$ cat config.mk
export PLATFORM = asap7
export DESIGN_NAME = icache_refill_unit_flat
export DESIGN_NICKNAME = d
export VERILOG_FILES = /design/src/rtl/icache_refill_unit_pkg.sv /design/src/rtl/icache_refill_unit_if.sv /design/src/rtl/icache_refill_unit_beat_assembler.sv /design/src/rtl/icache_refill_unit.sv /design/src/flat_wrapper.sv
export SDC_FILE = /design/constraint.sdc
export NUM_CORES = 1
export LEC_CHECK = 0
export BUFFER_PORTS_ARGS = -buffer_cell BUFx2_ASAP7_75t_R
export CAP_MARGIN = 30
export CORE_MARGIN = 2
export CORE_UTILIZATION = 59
export CORNER = BC
export CTS_BUF_LIST = BUFx8_ASAP7_75t_R
export CTS_CLUSTER_SIZE = 24
export DETAILED_ROUTE_END_ITERATION = 6
export PLACE_DENSITY_LB_ADDON = 0.1
export SETUP_SLACK_MARGIN = 2.0
export SLEW_MARGIN = 40
export SYNTH_ARGS = -nofsm -noshare
export SYNTH_HDL_FRONTEND = slang
export SYNTH_SLANG_ARGS = --single-unit
$ cat constraint.sdc
# times in ps, capacitances in fF
create_clock -name clk -period 280 [get_ports clk]
set_input_delay 28 -clock clk [delete_from_list [all_inputs] [get_ports clk]]
set_output_delay 28 -clock clk [all_outputs]
set_load 2 [all_outputs]
$ cat src/rtl/icache_refill_unit_pkg.sv
// Shared types, geometry constants and the block-align helper
// for the instruction-cache refill unit.
package icache_refill_unit_pkg;

   localparam int PKG_SIZE_PC     = 32;
   localparam int PKG_CACHE_WIDTH = 256;
   localparam int PKG_MEM_WIDTH   = 64;

   localparam int BEATS       = PKG_CACHE_WIDTH / PKG_MEM_WIDTH;
   localparam int BLOCK_BYTES = PKG_CACHE_WIDTH / 8;
   localparam int OFF_BITS    = $clog2(BLOCK_BYTES);
   localparam int CNT_W       = (BEATS > 1) ? $clog2(BEATS) : 1;

   typedef enum logic [2:0] {
      IDLE,
      REQ,
      FILL,
      WRITE,
      HOLD
   } state_e;

   function automatic logic [PKG_SIZE_PC-1:0] block_align(
      input logic [PKG_SIZE_PC-1:0] a
   );
      return {a[PKG_SIZE_PC-1:OFF_BITS], {OFF_BITS{1'b0}}};
   endfunction

endpackage

$ cat src/rtl/icache_refill_unit_if.sv
// Miss / memory / cache-write bundle of the refill unit.
// slave = refill unit, master = cache plus memory side.
interface icache_refill_unit_if
   import icache_refill_unit_pkg::*;
#(
   parameter int SIZE_PC     = PKG_SIZE_PC,
   parameter int CACHE_WIDTH = PKG_CACHE_WIDTH,
   parameter int MEM_WIDTH   = PKG_MEM_WIDTH
);

   logic                   miss_i;
   logic [SIZE_PC-1:0]     missAddr_i;
   logic                   memReq_o;
   logic [SIZE_PC-1:0]     memAddr_o;
   logic                   memGnt_i;
   logic                   memRespValid_i;
   logic [MEM_WIDTH-1:0]   memRespData_i;
   logic                   wrEnable_o;
   logic [SIZE_PC-1:0]     wrAddr_o;
   logic [CACHE_WIDTH-1:0] instBlock_o;
   logic                   busy_o;

   modport slave (
      input  miss_i,
      input  missAddr_i,
      input  memGnt_i,
      input  memRespValid_i,
      input  memRespData_i,
      output memReq_o,
      output memAddr_o,
      output wrEnable_o,
      output wrAddr_o,
      output instBlock_o,
      output busy_o
   );

   modport master (
      output miss_i,
      output missAddr_i,
      output memGnt_i,
      output memRespValid_i,
      output memRespData_i,
      input  memReq_o,
      input  memAddr_o,
      input  wrEnable_o,
      input  wrAddr_o,
      input  instBlock_o,
      input  busy_o
   );

endinterface

$ cat src/rtl/icache_refill_unit_beat_assembler.sv
// Beat counter and insert register that builds one cache block
// from memory beats; beat 0 lands in the lowest bits.
module refill_beat_assembler
   import icache_refill_unit_pkg::*;
#(
   parameter int CACHE_WIDTH = PKG_CACHE_WIDTH,
   parameter int MEM_WIDTH   = PKG_MEM_WIDTH
) (
   input  logic                   clk,
   input  logic                   reset,
   input  logic                   clear_i,
   input  logic                   beat_valid_i,
   input  logic [MEM_WIDTH-1:0]   beat_data_i,
   output logic                   last_o,
   output logic [CACHE_WIDTH-1:0] block_o
);

   localparam int NB = CACHE_WIDTH / MEM_WIDTH;
   localparam int CW = (NB > 1) ? $clog2(NB) : 1;

   logic [CW-1:0]          cnt_q;
   logic [CW-1:0]          cnt_d;
   logic [CACHE_WIDTH-1:0] blk_q;
   logic [CACHE_WIDTH-1:0] blk_d;

   assign last_o  = beat_valid_i && (cnt_q == CW'(NB - 1));
   assign block_o = blk_q;

   // Counter wraps to zero on the last beat.
   always_comb begin
      cnt_d = cnt_q;
      blk_d = blk_q;
      if (clear_i) begin
         cnt_d = '0;
         blk_d = '0;
      end else if (beat_valid_i) begin
         blk_d[cnt_q*MEM_WIDTH +: MEM_WIDTH] = beat_data_i;
         cnt_d = last_o ? '0 : cnt_q + 1'b1;
      end
   end

   always_ff @(posedge clk) begin
      if (reset) begin
         cnt_q <= '0;
         blk_q <= '0;
      end else begin
         cnt_q <= cnt_d;
         blk_q <= blk_d;
      end
   end

endmodule

$ cat src/rtl/icache_refill_unit.sv
// L1 I-cache miss refill FSM: request, assemble, write back.
// Optional next-line prefetch: ICACHE_REFILL_PREFETCH_EN.
module icache_refill_unit
   import icache_refill_unit_pkg::*;
#(
   parameter int SIZE_PC     = PKG_SIZE_PC,
   parameter int CACHE_WIDTH = PKG_CACHE_WIDTH,
   parameter int MEM_WIDTH   = PKG_MEM_WIDTH
) (
   input logic                 clk,
   input logic                 reset,
   icache_refill_unit_if.slave bus
);

   if (SIZE_PC != PKG_SIZE_PC ||
       CACHE_WIDTH != PKG_CACHE_WIDTH ||
       MEM_WIDTH != PKG_MEM_WIDTH ||
       CACHE_WIDTH % MEM_WIDTH != 0) begin : g_bad_geom
      $error("refill geometry must match package");
   end

   state_e             state_q;
   state_e             state_d;
   logic [SIZE_PC-1:0] addr_q;
   logic [SIZE_PC-1:0] addr_d;
   logic               req_q;
   logic               req_d;
   logic               wr_q;
   logic               wr_d;
   logic               pf_q;
   logic               pf_d;
   logic               clr;
   logic               beat_vld;
   logic               last;

   assign beat_vld = (state_q == FILL) && bus.memRespValid_i;

   refill_beat_assembler #(
      .CACHE_WIDTH (CACHE_WIDTH),
      .MEM_WIDTH   (MEM_WIDTH)
   ) u_asm (
      .clk          (clk),
      .reset        (reset),
      .clear_i      (clr),
      .beat_valid_i (beat_vld),
      .beat_data_i  (bus.memRespData_i),
      .last_o       (last),
      .block_o      (bus.instBlock_o)
   );

   always_comb begin
      state_d = state_q;
      addr_d  = addr_q;
      req_d   = req_q;
      wr_d    = 1'b0;
      pf_d    = pf_q;
      clr     = 1'b0;
      unique case (state_q)
         IDLE: begin
            if (bus.miss_i) begin
               state_d = REQ;
               addr_d  = block_align(bus.missAddr_i);
               req_d   = 1'b1;
               pf_d    = 1'b0;
            end
         end
         REQ: begin
            if (bus.memGnt_i) begin
               state_d = FILL;
               req_d   = 1'b0;
               clr     = 1'b1;
            end
         end
         FILL: begin
            if (last) begin
               state_d = WRITE;
               wr_d    = 1'b1;
            end
         end
         WRITE: state_d = HOLD;
         // HOLD keeps miss_i out so the cache sees the new block first.
         HOLD: begin
            state_d = IDLE;
            pf_d    = 1'b0;
`ifdef ICACHE_REFILL_PREFETCH_EN
            if (!pf_q && !bus.miss_i) begin
               state_d = REQ;
               addr_d  = addr_q + SIZE_PC'(BLOCK_BYTES);
               req_d   = 1'b1;
               pf_d    = 1'b1;
            end
`endif
         end
         default: state_d = IDLE;
      endcase
   end

   always_ff @(posedge clk) begin
      if (reset) begin
         state_q <= IDLE;
         addr_q  <= '0;
         req_q   <= 1'b0;
         wr_q    <= 1'b0;
         pf_q    <= 1'b0;
      end else begin
         state_q <= state_d;
         addr_q  <= addr_d;
         req_q   <= req_d;
         wr_q    <= wr_d;
         pf_q    <= pf_d;
      end
   end

   assign bus.memReq_o   = req_q;
   assign bus.memAddr_o  = addr_q;
   assign bus.wrEnable_o = wr_q;
   assign bus.wrAddr_o   = addr_q;
   assign bus.busy_o     = (state_q != IDLE);

endmodule
$ cat src/flat_wrapper.sv
// flat-port wrapper written by rule: the top's interface ports become plain ports
module icache_refill_unit_flat import icache_refill_unit_pkg::*;
#(
   parameter int SIZE_PC     = PKG_SIZE_PC,
   parameter int CACHE_WIDTH = PKG_CACHE_WIDTH,
   parameter int MEM_WIDTH   = PKG_MEM_WIDTH
)
  (clk, reset, bus_miss_i, bus_missAddr_i, bus_memGnt_i, bus_memRespValid_i, bus_memRespData_i, bus_memReq_o, bus_memAddr_o, bus_wrEnable_o, bus_wrAddr_o, bus_instBlock_o, bus_busy_o);
  icache_refill_unit_if #(.SIZE_PC(SIZE_PC), .CACHE_WIDTH(CACHE_WIDTH), .MEM_WIDTH(MEM_WIDTH)) bus_i ();
  input logic clk;
  input logic reset;
  input wire logic [$bits(bus_i.miss_i)-1:0] bus_miss_i;
  input wire logic [$bits(bus_i.missAddr_i)-1:0] bus_missAddr_i;
  input wire logic [$bits(bus_i.memGnt_i)-1:0] bus_memGnt_i;
  input wire logic [$bits(bus_i.memRespValid_i)-1:0] bus_memRespValid_i;
  input wire logic [$bits(bus_i.memRespData_i)-1:0] bus_memRespData_i;
  output wire logic [$bits(bus_i.memReq_o)-1:0] bus_memReq_o;
  output wire logic [$bits(bus_i.memAddr_o)-1:0] bus_memAddr_o;
  output wire logic [$bits(bus_i.wrEnable_o)-1:0] bus_wrEnable_o;
  output wire logic [$bits(bus_i.wrAddr_o)-1:0] bus_wrAddr_o;
  output wire logic [$bits(bus_i.instBlock_o)-1:0] bus_instBlock_o;
  output wire logic [$bits(bus_i.busy_o)-1:0] bus_busy_o;
  assign bus_i.miss_i = bus_miss_i;
  assign bus_i.missAddr_i = bus_missAddr_i;
  assign bus_i.memGnt_i = bus_memGnt_i;
  assign bus_i.memRespValid_i = bus_memRespValid_i;
  assign bus_i.memRespData_i = bus_memRespData_i;
  assign bus_memReq_o = bus_i.memReq_o;
  assign bus_memAddr_o = bus_i.memAddr_o;
  assign bus_wrEnable_o = bus_i.wrEnable_o;
  assign bus_wrAddr_o = bus_i.wrAddr_o;
  assign bus_instBlock_o = bus_i.instBlock_o;
  assign bus_busy_o = bus_i.busy_o;
  icache_refill_unit #(.SIZE_PC(SIZE_PC), .CACHE_WIDTH(CACHE_WIDTH), .MEM_WIDTH(MEM_WIDTH)) u_core (.clk(clk), .reset(reset), .bus(bus_i));
endmodule
# --- Word level (Yosys, flattened, before mapping) ---
# Cells that the tools add are included.
op_classes:
  add_sub_neg: 2
  eq_ne: 7
  n_shift: 2
  n_mux: 12
  bitwise_logic: 1
  n_reduce_logical: 10
op_table:
  columns: ["operator", "n"]
  rows:
  - ["256-bit bitwise mux", 1]
  - ["64-bit by 34-bit variable shift with 256-bit output (first input constant)", 1]
  - ["64-bit by 34-bit indexed part select with 256-bit output", 1]
  - ["8-bit negation with 34-bit output", 1]
  - ["3-bit one-hot mux with 4 select lines", 1]
  - ["3-bit two-way mux", 3]
  - ["3-bit by 2-bit == test with 1-bit output (second input constant)", 2]
  - ["2-bit inequality test (second input constant)", 3]
  - ["3-bit AND reduction", 2]
  - ["1-bit two-way mux", 5]
  - ["2-bit OR reduction", 2]
  - ["3-bit by 1-bit == test with 1-bit output (second input constant)", 1]
  - ["3-bit logical NOT", 1]
  - ["3-bit nonzero test", 1]
  - ["2-bit by 1-bit adder with 2-bit output (second input constant)", 1]
  - ["2-bit == test (second input constant)", 1]
  - ["1-bit logical AND", 2]
  - ["2-bit two-way mux", 1]
  - ["1-bit one-hot mux with 2 select lines", 1]
  - ["2-bit AND reduction", 1]
  - ["2-bit nonzero test", 1]
  - ["1-bit NOT", 1]
totals:
  ff_bits: 290
  inputBits: 101
  output_inout_bits: 323

# --- Logic depth before layout (Yosys ltp) ---
# Gate-level depths: netlist of the first run.
depth:
  depth_word: 5
  depth_mapped: 7

# --- By module ---
# From an unflattened synthesis of the first run, not the netlist that was laid out.
unflattened:
  hier_cells: 1562
  area_unflattened_um2: 193.477
by_module_without_submodules:
  columns: ["mod", "instances", "cells_per_inst", "area_each_um2", "seq_area_each_um2"]
  rows:
  - ["refill_beat_assembler", 1, 1376, 171.402, 75.233]
  - ["icache_refill_unit", 1, 186, 22.074, 9.331]

# --- Least setup slack after synthesis of the first run ---
# OpenSTA, ideal clock, no wires.
synth_path:
  path_kind: "register to register"
  startpoint: "register u_core.state_q[1]"
  endpoint: "register u_core.u_asm.blk_q[186], in the netlist u_core.u_asm.block_o[186]"
  setup_time_ps: 15.1
  t_arrival_ps: 171.1
  t_required_ps: 264.9
  setup_slack_ps: 93.9
  path_stages_with_launch: 7
  period_less_slack_ps: 186.1
  cell_sequence: "DFFHQNx1 INVx2 AND5x1 BUFx3 BUFx3 AND2x2 OA21x2"
synth_via:
  elab_chain_len: 3
synth_lines:
  columns: ["item", "line", "rtl"]
  rows:
  - ["from (decl)", "icache_refill_unit.sv:22", "state_e state_q;"]
  - ["from (signal assigned)", "icache_refill_unit.sv:106", "state_q <= state_d;"]
  - ["3-bit by 1-bit == test with 1-bit output", "icache_refill_unit.sv:58", "unique case (state_q)"]
  - ["1-bit two-way mux", "icache_refill_unit.sv:58", null]
  - ["2-bit OR reduction (no source line)", null, null]
  - ["to (signal assigned)", "icache_refill_unit_beat_assembler.sv:48", "blk_q <= blk_d;"]
  - ["to (decl)", "icache_refill_unit_beat_assembler.sv:23", "logic [CACHE_WIDTH-1:0] blk_q;"]
# Parallel ways exist; a longest one is shown, timed or not.
# A chain may end at the register's enable or synchronous reset.

# --- Worst setup path in the final report of the first run ---
layout_path:
  startpoint: "register u_core.state_q[0]"
  endpoint: "output bus_busy_o"
layout_via:
  elab_chain_len: 1
layout_lines:
  columns: ["item", "line", "rtl"]
  rows:
  - ["3-bit nonzero test", "icache_refill_unit.sv:118", "assign bus.busy_o = (state_q != IDLE);"]
  - ["to (decl)", "flat_wrapper.sv:22", "output wire logic [$bits(bus_i.busy_o)-1:0] bus_busy_o;"]
# Every way passes these cells.

==> results of run 1 <==
-- cell families (layout without fill, tap and decap cells) --
group,after synthesis,count (layout)
XOR/XNOR,1,1
AO/OA/AOI/OAI,315,315
AND/OR/NAND/NOR,534,534
other,1,10
flip-flops,290,290
buffers and inverters,427,911
-- placed cells by master (no fill, tap or decap), types with 13 or more instances in the layout --
cell type	instances
NOR2x1	256
INVx1	305
AND2x2	260
BUFx2	527
BUFx6f	13
AO21x1	28
BUFx8	42
BUFx3	15
OA21x2	256
OA211x2	28
DFFHQNx1	290
-- cell usage after synthesis --
cell	count
BUFx6f	13
BUFx2	84
NAND2x1	3
NOR2x1	257
OA211x2	28
AND5x1	1
OAI21x1	1
BUFx3	36
OR4x1	2
OA21x2	256
TIELOx1	1
AND3x1	4
AO21x1	28
INVx1	293
DFFHQNx1	290
AOI21x1	1
OR3x1	1
INVx2	1
XNOR2x2	1
AND5x2	1
AOI211x1	1
AND4x1	5
AND2x2	260
-- state kept, by name (all words and copies together) (netlist names) --
| signal | flops |
|---|---|
| u_core.u_asm.cnt_q | 2 |
| u_core.bus.memAddr_o | 27 |
| u_core.bus.memReq_o | 1 |
| u_core.u_asm.block_o | 256 |
| u_core.state_q | 3 |
| u_core.bus.wrEnable_o | 1 |
-- worst paths after layout --
path | startpoint | to | cells after the start
setup reg to reg | u_core.state_q[0] | u_core.u_asm.block_o[247] | 5
hold reg to reg | u_core.bus.memReq_o | u_core.bus.memReq_o | 1
hold / removal | bus_memRespData_i[17] | u_core.u_asm.block_o[209] | 3
setup / recovery | u_core.state_q[0] | bus_busy_o | 4
-- power groups by stage --
stage | clock (mW) | sequential, mW | combinational (mW)
final | 1.27 | 1.61 | 0.323
after global placement | 0 | 1.66 | 0.279
after detailed placement | 0 | 1.66 | 0.281
after global routing | 1.33 | 1.61 | 0.337
after CTS | 1.27 | 1.62 | 0.318
after floorplan | 0 | 1.66 | 0.198
-- per-layer routing --
layer,vias up,wire [µm],track usage
M7,-,0,0
M6,0,0,0
M5,0,248,0.0346
M4,263,696,0.0715
M3,929,2060,0.215
M2,6987,1680,0.240
M1,5595,-,-
-- final cells by class --
class | count | area, µm² | share of cell area
sequential | 290 | 84.6 | 0.365
multi-input combinational | 850 | 79.7 | 0.344
timing repair buffer | 556 | 42.1 | 0.181
inverter | 294 | 12.9 | 0.0555
clock buffer | 42 | 7.35 | 0.0317
tap | 130 | 3.79 | 0.0164
clock inverter | 19 | 1.01 | 0.00434
tie | 10 | 0.437 | 0.00189
-- metrics by stage --
stage	instances	hold slack (ps)
after floorplan	1577	23.3
after global placement	2011	40.7
after detailed placement	2011	40.6
after CTS	2190	0.283
after global routing	2191	0.178
final	2191	2.81
-- critical path, delay by kind of cell (launching register included) --
kind	cells	cell delay, ps
flops	1	65
buf+inv	3	62
simple gates	1	30
-- what timing repair did --
action,4_1_cts,5_1_grt
endpoints found under the setup margin,0,0
hold endpoints to repair,268,1
hold buffers,118,1
==> impl_metrics.py, run 1 <==
metrics = {
    "outcome": {
        "status": "completed",
    },
    "clocking": {
        "clock_latency_ps": 61,
        "cts_setup_buffers": 0,
        "ctsResizeCount": 0,
        "cts_max_level": 2,
        "cts_tree": "done",
        "cts_sinks": 290,
        "clk_path_buf_depth": 3,
        "cts_root_buf": "BUFx8",
        "cts_inserted_buffers": 35,
        "path_clk_slew_ps": 12,
    },
    "sta": {
        "post-route-period-util": 0.902,
        "timing_worst_slew_pin_value_ps": 148,
        "finalHoldViolCount": 0,
        "relSlewSlack": 0.536,
        "finalCriticalPeriod_ps": 253,
        "drv_slew": 0,
        "rsz0062_at_grt": "no",
        "tns_ps": 0,
        "fin_skew_ps": 3.76,
        "layout_setup_ws_ps": 27.4,
        "setup_viol": 0,
        "fmaxAchievable_mhz": 3960,
    },
    "yosys": {
        "synth_top_area_share": 0.450,
        "synthSimpleGateAreaFrac": 0.250,
        "synth_cell_types": 23,
        "synth_fa_ha_area_frac": 0,
        "ys_seq_elements": 290,
        "synth_compound_area_frac": 0.171,
        "synth_seq_area_share": 0.450,
        "synth_top_area_cell": "DFFHQNx1",
        "syn-cell-area_um2": 188,
        "synth_xor_area_frac": 0.000853,
        "ys_warn_count": 1,
        "postSynthCellCount": 1568,
        "synth.avg_cell_area_um2": 0.120,
        "ys_top_cells_by_area": "DFFHQNx1 45%, OA21x2 14%, AND2x2 12%, NOR2x1 12%, INVx1 6.8%",
        "synth_comb_area_leader": "simple AND/OR/NAND/NOR gates",
    },
    "detailed_routing": {
        "avgRoutedWirePerCell_um": 2.14,
        "wirelength_um": 4690,
        "vias_per_cell": 6.29,
        "drc": 0,
        "drtIter0Drc": 309,
        "ant_nets": 0,
        "firstDrtPassIters": 4,
        "vias": 13774,
    },
    "pwr": {
        "intPower_mw": 2.45,
        "p_seq_frac": 0.504,
        "max-vdd-ir-drop_mv": 4.16,
        "power_density_nw_per_um2": 13800,
        "p_comb_frac": 0.101,
        "pwr-share-clk": 0.396,
        "p_leak_nw": 159,
        "finalPower_mw": 3.21,
        "p_sw_frac": 0.237,
        "p_sw_mw": 0.760,
    },
    "job": {
        "maxCapViolations": 0,
    },
    "floorplanning": {
        "die_h_um": 21.9,
        "die_area_um2": 478,
        "placementRows": 65,
        "core-area_um2": 312,
        "die_width_um": 21.9,
        "io_pins": 424,
        "start_util": 0.603,
    },
    "global_route": {
        "grt_overflow": 0,
        "grt_max_degree": 68,
        "grt_pass1_wl_um": 7100,
        "grt.total_usage": 0.114,
        "grt_pass1_vias": 12735,
    },
    "place": {
        "portBuffers": 408,
        "place_hpwl_um": 3410,
        "dp_slack_ps": 51.7,
        "place.gp.congestion": 0.577,
        "place_area_um2": 215,
    },
    "critical_path": {
        "cp-end-kind": "output port",
        "worstPathArrival_ps": 225,
        "cp_slowest_cell": "DFFHQNx1",
        "critPathMaxStageDelay_ps": 65,
        "cp-start-kind": "flop",
        "cp.required_ps": 252,
        "cp_max_fo": 28,
        "path_cells": "AND3x1 -> BUFx3 -> INVx1 -> BUFx2",
        "path_class": "reg -> out",
        "r2r_slack_ps": 37,
    },
    "cells_and_area": {
        "utilization": 0.743,
        "areaGrowthSynthToFinish_pct": 23.2,
        "final_cell_area_um2": 232,
        "antenna_cells": 0,
        "layout.nets": 2138,
        "drive_above_1_share": 0.561,
        "fill_cells": 1612,
    },
    "worst_hold_path": {
        "hold_path_class": "in -> reg",
    },
}
Note: power is estimated with default switching activity, not from simulation.
==> run 2: changes to the inputs <==
--- a/config.mk
+++ b/config.mk
@@ -13,7 +13,7 @@
 export CTS_BUF_LIST = BUFx8_ASAP7_75t_R
 export CTS_CLUSTER_SIZE = 24
 export DETAILED_ROUTE_END_ITERATION = 6
-export PLACE_DENSITY_LB_ADDON = 0.1
+export PLACE_DENSITY = 0.95
 export SETUP_SLACK_MARGIN = 2.0
 export SLEW_MARGIN = 40
 export SYNTH_ARGS = -nofsm -noshare
==> constraint.sdc (replaced) <==
# times in ps, capacitances in fF
create_clock -name clk -period 280 [get_ports clk]
set_input_delay 56 -clock clk [delete_from_list [all_inputs] [get_ports clk]]
set_output_delay 56 -clock clk [all_outputs]
set_load 2 [all_outputs]
==> run 2 against run 1 <==
Net effect:
- worst setup slack gained 2.8 ps
- first-iteration DRC count is 20% lower
- sequential share of layout area rose by 1.3 points
- via count fell by 0.90%
- final cell count decreased by 5.1%
- critical path depth grew 1
- non-clock buffer count is 107 lower
- clock skew is 0.29 ps lower
==> impl_metrics.py, run 2 (synthesis results as in run 1) <==
metrics = {
    "floorplanning": {
        "die_width_um": 21.9,
        "placementRows": 65,
        "die_h_um": 21.9,
        "die_area_um2": 478,
        "io_pins": 424,
        "core-area_um2": 312,
        "start_util": 0.603,
    },
    "clocking": {
        "clock_latency_ps": 60,
        "cts_max_level": 2,
        "clk_path_buf_depth": 3,
        "cts_setup_buffers": 0,
        "cts_inserted_buffers": 34,
        "cts_root_buf": "BUFx8",
        "path_clk_slew_ps": 11,
        "ctsResizeCount": 0,
        "cts_tree": "done",
        "cts_sinks": 290,
        "postCtsHoldBufs": 0,
    },
    "sta": {
        "relSlewSlack": 0.623,
        "post-route-period-util": 0.892,
        "tns_ps": 0,
        "finalCriticalPeriod_ps": 250,
        "timing_worst_slew_pin_value_ps": 120,
        "drv_slew": 0,
        "setup_viol": 0,
        "fmaxAchievable_mhz": 4000,
        "fin_skew_ps": 3.47,
        "rsz0062_at_grt": "no",
        "finalHoldViolCount": 0,
    },
    "pwr": {
        "max-vdd-ir-drop_mv": 4.00,
        "p_leak_nw": 155,
        "power_density_nw_per_um2": 14100,
    },
    "critical_path": {
        "path_class": "reg -> reg",
        "r2r_cells": 5,
        "cp-start-kind": "flop",
        "cp-end-kind": "flop",
        "r2r-end": "u_core.u_asm.block_o[252]",
        "worstPathArrival_ps": 305,
        "critPathMaxStageDelay_ps": 62,
        "cp_slowest_cell": "DFFHQNx1",
        "path_cells": "INVx1 -> AND4x1 -> NOR2x2 -> BUFx3 -> OA21x2",
        "cp.required_ps": 335,
        "r2r_start": "u_core.state_q[0]",
        "r2r_slack_ps": 30,
        "cp_max_fo": 30,
    },
    "cells_and_area": {
        "final_common_cell": "BUFx2",
        "drive_above_1_share": 0.536,
        "final_cell_mix": "408 x BUFx2, 304 x INVx1, 290 x DFFHQNx1, 260 x AND2x2",
        "largest_register_ffs": 256,
        "layout.nets": 2030,
        "areaGrowthSynthToFinish_pct": 18.9,
        "antenna_cells": 0,
        "final_cell_area_um2": 224,
    },
    "job": {
        "maxCapViolations": 0,
    },
    "worst_hold_path": {
        "holdPathEnd": "u_core.bus.memReq_o",
        "hold_depth": 2,
        "hold_path_class": "in -> reg",
        "hp-start": "reset",
    },
    "outcome": {
        "status": "completed",
    },
    "global_route": {
        "grt_pass1_wl_um": 7050,
        "grt_pass1_vias": 12786,
        "grt.total_usage": 0.114,
        "grt_max_degree": 34,
        "grt_overflow": 0,
    },
    "detailed_routing": {
        "ant_nets": 0,
        "avgRoutedWirePerCell_um": 2.25,
        "vias": 13650,
        "drc": 0,
        "firstDrtPassIters": 4,
        "wirelength_um": 4680,
        "vias_per_cell": 6.57,
        "drtIter0Drc": 248,
    },
    "place": {
        "portBuffers": 408,
        "place_area_um2": 216,
        "place.gp.congestion": 0.621,
        "place_hpwl_um": 3670,
    },
}
## run 2: cell count changes in the layout (fill, tap and decap cells not counted), sizes merged
cell  delta
INV      -6
BUF    -106
## run 2: per-layer routing
metal / up-vias / routed length (µm) / global-route usage / share of wire
M1: 5375 / - / - / -
M2: 6992 / 1580 / 0.226 / 0.34
M3: 1003 / 2150 / 0.228 / 0.46
M4: 276 / 701 / 0.0684 / 0.15
M5: 4 / 243 / 0.0329 / 0.052
M6: 0 / 1 / 0 / 0.00021
M7: - / 0 / 0 / 0
## run 2: power by group
part	switching [mW]	leakage, nW	internal, mW
registers	0.0136	47.7	1.60
logic	0.163	100	0.123
clock network	0.547	6.79	0.702
total	0.723	155	2.43
## run 2: metrics by stage
stage	hold slack, ps	utilization	instances	power, mW	setup slack [ps]
floorplan	38.8	-	1577	1.86	87.6
global placement	40.6	0.691	2023	1.94	41.1
detailed placement	40.4	0.691	2023	1.95	33.9
CTS	5.89	0.718	2079	3.15	33.4
global route	6.50	0.718	2079	3.22	20.2
finish	8.79	0.718	2079	3.15	30.2
## run 2: layout make-up
type,instances,area (µm²)
fill,1410,88.1
sequential,290,84.6
multi-input combinational,850,79.7
timing repair buffer,449,34.2
inverter,294,12.9
clock buffer,43,7.52
tap,130,3.79
clock inverter,13,0.598
tie,10,0.437
## run 2: critical path: cells and delay by family, from the launching register on
family | cells | cell delay, ps
AO/OA/AOI/OAI | 1 | 23
buffers and inverters | 2 | 66
flip-flops | 1 | 62
AND/OR/NAND/NOR | 2 | 72
## run 2: how the worst max path moves through the flow
stage,slack [ps],from,endpoint
floorplan,88,u_core.state_q[0],bus_busy_o
global placement,41,u_core.state_q[0],u_core.u_asm.block_o[193]
detailed placement,34,u_core.state_q[0],u_core.u_asm.block_o[248]
CTS,33,u_core.state_q[0],u_core.u_asm.block_o[252]
global route,20,u_core.state_q[0],u_core.u_asm.block_o[246]
finish,30,u_core.state_q[0],u_core.u_asm.block_o[252]
==> run 3: changes to the inputs <==
--- a/config.mk
+++ b/config.mk
@@ -13,7 +13,7 @@
 export CTS_BUF_LIST = BUFx8_ASAP7_75t_R
 export CTS_CLUSTER_SIZE = 24
 export DETAILED_ROUTE_END_ITERATION = 6
-export PLACE_DENSITY = 0.95
+export PLACE_DENSITY_LB_ADDON = 0.08
 export SETUP_SLACK_MARGIN = 2.0
 export SLEW_MARGIN = 40
 export SYNTH_ARGS = -nofsm -noshare
==> run 3 against run 2 <==
Net effect:
- cell area hardly changed
- combinational power hardly changed
- flip-flop and latch count stayed put
- clock skew is 0.49 ps higher
- sequential power hardly changed
- maximum frequency is 0.85% higher
- first-iteration DRC count is 35% lower
- worst setup slack better by 2.1 ps
- largest cell class unchanged
==> impl_metrics.py, run 3 (synthesis results as in run 1) <==
metrics = {
    "place": {
        "dp_slack_ps": 43.8,
        "portBuffers": 408,
        "place.gp.congestion": 0.578,
        "place_hpwl_um": 3420,
    },
    "cells_and_area": {
        "largest_register_ffs": 256,
        "areaGrowthSynthToFinish_pct": 18.9,
        "final_cell_mix": "408 x BUFx2, 307 x INVx1, 290 x DFFHQNx1, 260 x AND2x2",
        "antenna_cells": 0,
        "drive_above_1_share": 0.533,
        "layout.nets": 2018,
        "final_common_cell": "BUFx2",
    },
    "sta": {
        "finalCriticalPeriod_ps": 248,
        "fin_skew_ps": 3.96,
        "layout_setup_ws_ps": 32.3,
        "drv_slew": 0,
        "fmaxAchievable_mhz": 4040,
        "post-route-period-util": 0.885,
        "rsz0062_at_grt": "no",
        "finalHoldViolCount": 0,
        "setup_viol": 0,
        "tns_ps": 0,
        "timing_worst_slew_pin_value_ps": 123,
        "relSlewSlack": 0.614,
    },
    "detailed_routing": {
        "wirelength_um": 4470,
        "ant_nets": 0,
        "drtIter0Drc": 161,
        "wl_m4_um": 687,
        "firstDrtPassIters": 4,
        "vias": 13042,
        "wl_m3_um": 1870,
        "avgRoutedWirePerCell_um": 2.15,
        "m2_length_um": 1600,
        "vias_per_cell": 6.29,
        "drc": 0,
    },
    "job": {
        "maxCapViolations": 0,
    },
    "critical_path": {
        "cp-start-kind": "flop",
        "r2r_cells": 5,
        "worstPathArrival_ps": 301,
        "path_class": "reg -> reg",
        "r2r_start": "u_core.state_q[2]",
        "r2r_slack_ps": 32,
        "cp-end-kind": "flop",
        "cp.required_ps": 333,
        "r2r-end": "u_core.u_asm.block_o[75]",
        "cp_max_fo": 52,
    },
    "pwr": {
        "p_leak_nw": 155,
        "power_density_nw_per_um2": 14200,
        "finalPower_mw": 3.17,
        "max-vdd-ir-drop_mv": 5.05,
    },
    "floorplanning": {
        "die_area_um2": 478,
        "die_width_um": 21.9,
        "start_util": 0.603,
        "die_h_um": 21.9,
        "core-area_um2": 312,
        "io_pins": 424,
        "placementRows": 65,
    },
    "clocking": {
        "cts_max_level": 2,
        "clk_path_buf_depth": 3,
        "cts_setup_buffers": 0,
        "path_clk_slew_ps": 12,
        "cts_root_buf": "BUFx8",
        "postCtsHoldBufs": 0,
        "ctsResizeCount": 0,
        "clock_latency_ps": 61,
        "cts_tree": "done",
        "cts_sinks": 290,
        "cts_inserted_buffers": 34,
    },
    "worst_hold_path": {
        "hold_path_class": "in -> reg",
        "hp-start": "reset",
        "holdPathEnd": "u_core.bus.memReq_o",
        "hold_depth": 2,
    },
    "outcome": {
        "status": "completed",
    },
    "global_route": {
        "grt_pass1_wl_um": 6800,
        "grt_overflow": 0,
        "grt.total_usage": 0.110,
        "grt_pass1_vias": 12281,
        "grt_max_degree": 59,
    },
}
==> run 3: changes by cell type in the layout (fill, tap and decap cells not counted), sizes merged <==
cell  delta
BUF     -11
INV      +4
==> run 3: critical path, stage by stage (launching register included) <==
cell,delay [ps]
DFFHQNx1,56
AND2x2,24
AND5x2,50
BUFx24,31
AND2x2,27
OA21x2,16
==> run 3: area by class of cell <==
type,instances,area [µm²]
clock buffers,44,7.70
inverters,294,12.9
multi-input cells,850,79.7
tie cells,10,0.437
clock inverters,17,0.787
fillers,1723,88.2
repair buffers,437,33.7
flip-flops and latches,290,84.6
well taps,130,3.79
==> run 3: through the flow <==
step                instances  utilization  instance area [µm²]  hold slack, ps
floorplan                1577            -                  189            38.8
global placement         2011        0.690                  215            40.3
detailed placement       2011        0.690                  215            41.1
CTS                      2072        0.717                  224            5.15
global route             2072        0.717                  224            4.93
finish                   2072        0.717                  224            7.96
==> run 3: power breakdown <==
part	total, mW	switching [mW]	internal, mW
sequential	1.61	0.0132	1.60
combinational	0.284	0.159	0.124
clock	1.27	0.553	0.721
total	3.17	0.725	2.45
==> run 3: layer usage <==
metal	vias up	share of wire	global-route usage
M2	6535	0.36	0.226
M3	885	0.42	0.198
M5	0	0.069	0.0415
M4	266	0.15	0.0782
M7	-	0	0
M6	0	0	0
M1	5356	-	-
==> run 3: worst max-delay path by stage <==
stage | start | to | slack [ps] | cells after the start
after floorplan | u_core.state_q[0] | bus_busy_o | 88 | 5
after global placement | u_core.state_q[0] | u_core.u_asm.block_o[169] | 48 | 5
after detailed placement | u_core.state_q[0] | u_core.u_asm.block_o[37] | 44 | 5
after CTS | u_core.state_q[0] | bus_busy_o | 39 | 3
after global routing | u_core.state_q[0] | u_core.u_asm.block_o[169] | 28 | 5
final | u_core.state_q[2] | u_core.u_asm.block_o[75] | 32 | 5
